==> config.mk <==
export PLATFORM = ihp-sg13g2
export DESIGN_NAME = pipe_skid_reg
export DESIGN_NICKNAME = d
export VERILOG_FILES = /design/src/rtl/pipe_skid_reg.sv
export SDC_FILE = /design/constraint.sdc
export NUM_CORES = 1
export LEC_CHECK = 0
export ABC_AREA = 1
export BUFFER_PORTS_ARGS = -buffer_cell sg13g2_buf_2
export CAP_MARGIN = 0
export CORE_MARGIN = 20
export CORE_UTILIZATION = 45
export CTS_CLUSTER_DIAMETER = 40
export CTS_CLUSTER_SIZE = 5
export DETAILED_ROUTE_END_ITERATION = 10
export GPL_TIMING_DRIVEN = 0
export PLACE_DENSITY_LB_ADDON = 0.12
export SYNTH_ARGS = -nofsm -noshare
export SYNTH_HDL_FRONTEND = slang
export SYNTH_SLANG_ARGS = --single-unit
==> constraint.sdc <==
create_clock -name CLK -period 1.6 [get_ports CLK]
set_input_delay 0.08 -clock CLK [delete_from_list [all_inputs] [get_ports CLK]]
set_output_delay 0.08 -clock CLK [all_outputs]
set_load 0.03 [all_outputs]
==> src/rtl/pipe_skid_reg.sv <==
// Two-entry skid buffer between valid/ready stages.
// IN_READY is registered so OUT_READY never reaches upstream combinationally.
module pipe_skid_reg #(
  parameter int NUM_BITS = 32
) (
  input  logic                CLK,
  input  logic                RST,
  input  logic                FLUSH,
  input  logic                IN_VALID,
  output logic                IN_READY,
  input  logic [NUM_BITS-1:0] D,
  output logic                OUT_VALID,
  input  logic                OUT_READY,
  output logic [NUM_BITS-1:0] Q
);

  typedef enum logic [1:0] {
    EMPTY = 2'd0,
    BUSY  = 2'd1,
    FULL  = 2'd2
  } state_e;

  state_e              state_q, state_d;
  logic [NUM_BITS-1:0] main_q, main_d;
  logic [NUM_BITS-1:0] skid_q, skid_d;
  logic                in_ready_q, in_ready_d;
  logic                in_xfer;
  logic                out_xfer;

  assign in_xfer  = IN_VALID & in_ready_q;
  assign out_xfer = OUT_READY & (state_q != EMPTY);

  always_comb begin
    state_d = state_q;
    main_d  = main_q;
    skid_d  = skid_q;
    unique case (state_q)
      EMPTY: begin
        if (in_xfer) begin
          state_d = BUSY;
          main_d  = D;
        end
      end
      BUSY: begin
        if (in_xfer && !out_xfer) begin
          state_d = FULL;
          skid_d  = D;
        end else if (in_xfer && out_xfer) begin
          main_d = D;
        end else if (out_xfer) begin
          state_d = EMPTY;
        end
      end
      FULL: begin
        if (out_xfer) begin
          state_d = BUSY;
          main_d  = skid_q;
        end
      end
      default: state_d = EMPTY;
    endcase
    // Flush discards everything, including a same-edge input transfer.
    if (FLUSH) begin
      state_d = EMPTY;
      main_d  = main_q;
      skid_d  = skid_q;
    end
    in_ready_d = (state_d != FULL);
  end

  always_ff @(posedge CLK) begin
    if (RST) begin
      state_q    <= EMPTY;
      main_q     <= '0;
      skid_q     <= '0;
      in_ready_q <= 1'b1;
    end else begin
      state_q    <= state_d;
      main_q     <= main_d;
      skid_q     <= skid_d;
      in_ready_q <= in_ready_d;
    end
  end

  assign IN_READY  = in_ready_q;
  assign OUT_VALID = (state_q != EMPTY);
  assign Q         = main_q;

endmodule

* Word level (Yosys, flattened, before mapping)
Cells that the tools add are included.
** Cells by class
- Equality and inequality tests :: 7
- Mux-type cells :: 12
- Bitwise logic cells :: 3
- Reduce and logical (&&, ||, !) cells :: 8
** Operators with widths (count)
- two-way mux 32 bit :: 4
- one-hot mux 32 bit (3 select lines) :: 1
- two-way mux 2 bit :: 6
- != test 2 bit (second input constant) :: 5
- one-hot mux 2 bit (3 select lines) :: 1
- AND reduction 6 bit :: 1
- AND reduction 3 bit :: 1
- nonzero test 3 bit :: 1
- bitwise AND 1 bit :: 2
- equality test 2 x 1 -> 1 bit (second input constant) :: 1
- equality test 2 bit (second input constant) :: 1
- logical AND 1 bit :: 2
- zero test 2 bit :: 1
- nonzero test 2 bit :: 1
- zero test 1 bit :: 1
- inverter 1 bit :: 1
** Storage, ports and cells
- Register bits after elaboration :: 67
- Output and inout port bits :: 34
- Logic and storage cells :: 34

* Logic depth before layout (Yosys ltp)
- Depth after elaboration :: 8
- Gate-level depth with buffers :: 8

* Worst setup path before layout
No wires, ideal clock.
- Path type :: register to register
- From :: register in_ready_q, in the netlist IN_READY
- To :: register skid_q[21]
- Setup time :: 0.121 ns
- Arrival time :: 0.919 ns
- Path slack :: 0.560 ns
- Stages on the path, launching flop included :: 8
- Clock period less this slack :: 1.040 ns
- Cells stage by stage :: dfrbpq_1 nand2_1 nor3_2 and2_1 buf_4 buf_4 nor2_1 nor2_1
** On the way
- Cells in the longest elaborated chain, start to end :: 3
** Ends and longest elaborated chain
- start: declaration :: line 26 : logic in_ready_q, in_ready_d;
- start signal: assignment :: line 81 : in_ready_q <= in_ready_d;
- bitwise AND 1 bit :: line 30 : assign in_xfer = IN_VALID & in_ready_q;
- logical AND 1 bit :: line 45 : if (in_xfer && !out_xfer) begin
- AND reduction 3 bit (no source line)
- end signal: assignment :: line 80 : skid_q <= skid_d;
- end: declaration :: line 25 : logic [NUM_BITS-1:0] skid_q, skid_d;
No other way between the ends.
A chain may end at the register's enable or synchronous reset.

* Worst setup path after layout
- From :: register state_q[0]
- To :: register main_q[11], in the netlist Q[11]
** On the way
- Cells in the longest elaborated chain, start to end :: 6
- Elaborated cells between the ends (all ways) :: 15
** Ends and longest elaborated chain
- start: declaration :: line 23 : state_e state_q, state_d;
- start signal: assignment :: line 78 : state_q <= state_d;
- nonzero test 2 bit :: line 31 : assign out_xfer = OUT_READY & (state_q != EMPTY);
- bitwise AND 1 bit :: line 31
- zero test 1 bit :: line 45
- logical AND 1 bit :: line 45
- != test 2 bit (no source line)
- AND reduction 6 bit (no source line)
- end signal: assignment :: line 79 : main_q <= main_d;
- end: declaration :: line 24 : logic [NUM_BITS-1:0] main_q, main_d;
Several ways; a longest one is shown, not always the timed one.

==> flow_metrics.tcl <==
set metrics [dict create \
    vias_per_cell 4.86 \
    start_util_pct 46.7 \
    tightest_slew_ps 274 \
    cts_tree "built" \
    tapCellCount 0 \
    ys_ff_latch 67 \
    fmax_mhz 742 \
    cp_max_fo 8 \
    wl_metal4_um 192 \
    final.setup.worst_slack_ps 252 \
    crit_type "reg -> reg" \
    ant_nets 0 \
    synth_seq_area_share_pct 49.6 \
    gp_congestion 0.509 \
    drv_cap 0 \
    timing.rr.start "state_q[0]" \
    r2r_cells 10 \
    fin_skew_ps 7.72 \
    placed_area_sq_mm 0.00795 \
    wl_per_cell_um 20.0 \
    rrSetupSlack_ps 250 \
    slew_viol_final 0 \
    cts_setup_buffers 0 \
    hold_depth 4 \
    period_share_pct 84.3 \
    drtPass1Iterations 4 \
    grt_pass1_vias 3490 \
    clock-sinks 67 \
    finalSetupTns_ps 0 \
    route.metal3.wl_um 6040 \
    dieArea_sq_mm 0.0260 \
    finalSetupViolCount 0 \
    min_to "skid_q[10]" \
    crit_arrival_ps 1570 \
    avgSynthCellArea_sq_um 13.9 \
    post-place-ws_ps 220 \
    grt-ovfl-total 0 \
    antenna_found_initial 0 \
    powerDensity_mw_per_mm2 468 \
    grt_pass1_wl_um 21600 \
    final_cell_area_sq_mm 0.00860 \
    clk_latency_ps 330 \
    period_minus_slack_ps 1350 \
    pin_count 71 \
    netlist_area_sq_mm 0.00662 \
    ir_drop_v 0.00733 \
    worstHoldStart "D[10]" \
    status "finished with violations" \
    fin_util_pct 60.7 \
    hold_viol 0 \
    vias 3325 \
    area_delta_synth_final_pct 30.0 \
    grt_max_degree 17 \
    ys_types 18 \
    worstSetupStartpointType "register" \
    final_layout_size_suffix_gt1_share_pct 14.2 \
    design.core.area_sq_mm 0.0142 \
    crit_path_end_kind "register" \
    synthCells 477 \
    antenna_cells 0 \
    required_ps 1820 \
    die_h_um 161 \
    wl_metal2_um 7420 \
    drt_first_iter_violations 131 \
    ys_top_cells_by_area "dfrbpq_1, nand2_1, nor2b_1" \
    drc 0 \
    failed_checks "max-fanout violations" \
    drv_fanout 1 \
    place.detailed.hpwl_um 10700 \
    p_leak_nw 383 \
    slew-limit-headroom_pct 89.1 \
    htreeDepth 4 \
    io_buffers 70 \
    rsz0062_at_grt "no" \
    num_rows 31 \
    nNetsFinal 710 \
    drt-total-wl_um 13700 \
    max-clock-path-buffers 2 \
    cts_buffers 17 \
    grt_usage_pct 7.36 \
    clk_pin_slew_worst_paths_ps 30 \
    hold_path.class "in -> reg" \
    synth_top_area_share_pct 49.6 \
    synth_warnings 1 \
    synth_top_area_cell "dfrbpq_1" \
    die_w_um 161 \
    cts_root_buf "buf_4" \
    reg2reg_to "Q[11]" \
]
[metrics by stage]
stage,std cells,hold WS [ps],power [mW]
after floorplan,543,138,2.62
after global placement,613,227,2.74
after detailed placement,642,228,2.76
after CTS,681,0.508,4.06
after global routing,684,0.913,4.18
final,684,11.5,4.03
[registers in the layout, summed over array words and instances, names as in the netlist]
| name | cells |
|---|---|
| skid_q | 32 |
| Q | 32 |
| state_q | 2 |
| IN_READY | 1 |
[cell usage after synthesis]
cell      instances
nor2_2            1
buf_2             4
nor3_2            1
buf_4             2
nand2_1         138
inv_1            37
nor2b_1          65
dfrbpq_1         67
nand3_1           1
nor3_1            1
nor2_1           66
nand3b_1         32
buf_8             2
tiehi             1
buf_1            22
a21oi_1          34
nand2b_1          2
and2_1            1
[where the power goes]
group	internal [mW]	switching, mW	total [mW]
registers	2.35	0.0192	2.37
clock network	0.777	0.499	1.28
logic	0.166	0.223	0.389
[routing by layer]
metal	global-route usage, %	part of all wire (%)	vias to the layer above
Metal5	0	0	-
Metal4	0.0877	1.4	0
Metal3	11.6	44	37
Metal2	18.5	54	1443
Metal1	-	-	1845
[worst max-delay path, stage by stage, from the launching register on]
cell and delay [ps]:
dfrbpq_1 200, inv_1 70, nand2_1 60, buf_2 90, buf_1 170, buf_1 150, buf_1 190, nor2b_1 60
a21oi_1 70, nand2_1 80, nor2b_1 90
[cells by family after synthesis]
group	count (synthesis)	share of synthesized area [%]
and+or+nand+nor	308	38.5
other	1	0.110
buffers and inverters	67	7.15
AOI/OAI and AO/OA	34	4.66
DFF	67	49.6
[what timing repair did]
action / CTS / global route
hold endpoints to repair: 9 / 3
gates resized for setup: 0 / 0
hold buffers: 9 / 3
[how the worst max path moves through the flow]
stage / to / from / cells past startpoint / slack, ps
2_1_floorplan: skid_q[21] / IN_READY / 7 / 560
3_3_place_gp: skid_q[22] / IN_READY / 7 / 480
4_1_cts: Q[11] / state_q[0] / 10 / 220
6_report: Q[11] / state_q[0] / 10 / 250
3_5_place_dp: Q[11] / state_q[0] / 10 / 220
5_1_grt: Q[10] / state_q[0] / 10 / 90
[layout make-up]
cell class	count	area (sq um)
Buffer	30	272
Clock buffer	17	392
Clock inverter	13	70.8
Fill cell	829	5570
Inverter	37	201
Multi-Input combinational cell	342	2860
Sequential cell	67	3280
Tie cell	67	486
Timing Repair Buffer	111	1040
[cell usage in the layout (no fill, tap or decap)]
cell type / instances
nand2_1: 138
buf_2: 74
dfrbpq_1: 67
tiehi: 67
nor2_1: 66
nor2b_1: 65
buf_1: 51
inv_1: 50
a21oi_1: 34
nand3b_1: 32
buf_8: 18
dlygate4sd3_1: 12
buf_4: 3
nand2b_1: 2
nor2_2: 1
nor3_2: 1
and2_1: 1
nand3_1: 1
nor3_1: 1
No activity file was read; power rests on OpenSTA's default activity.
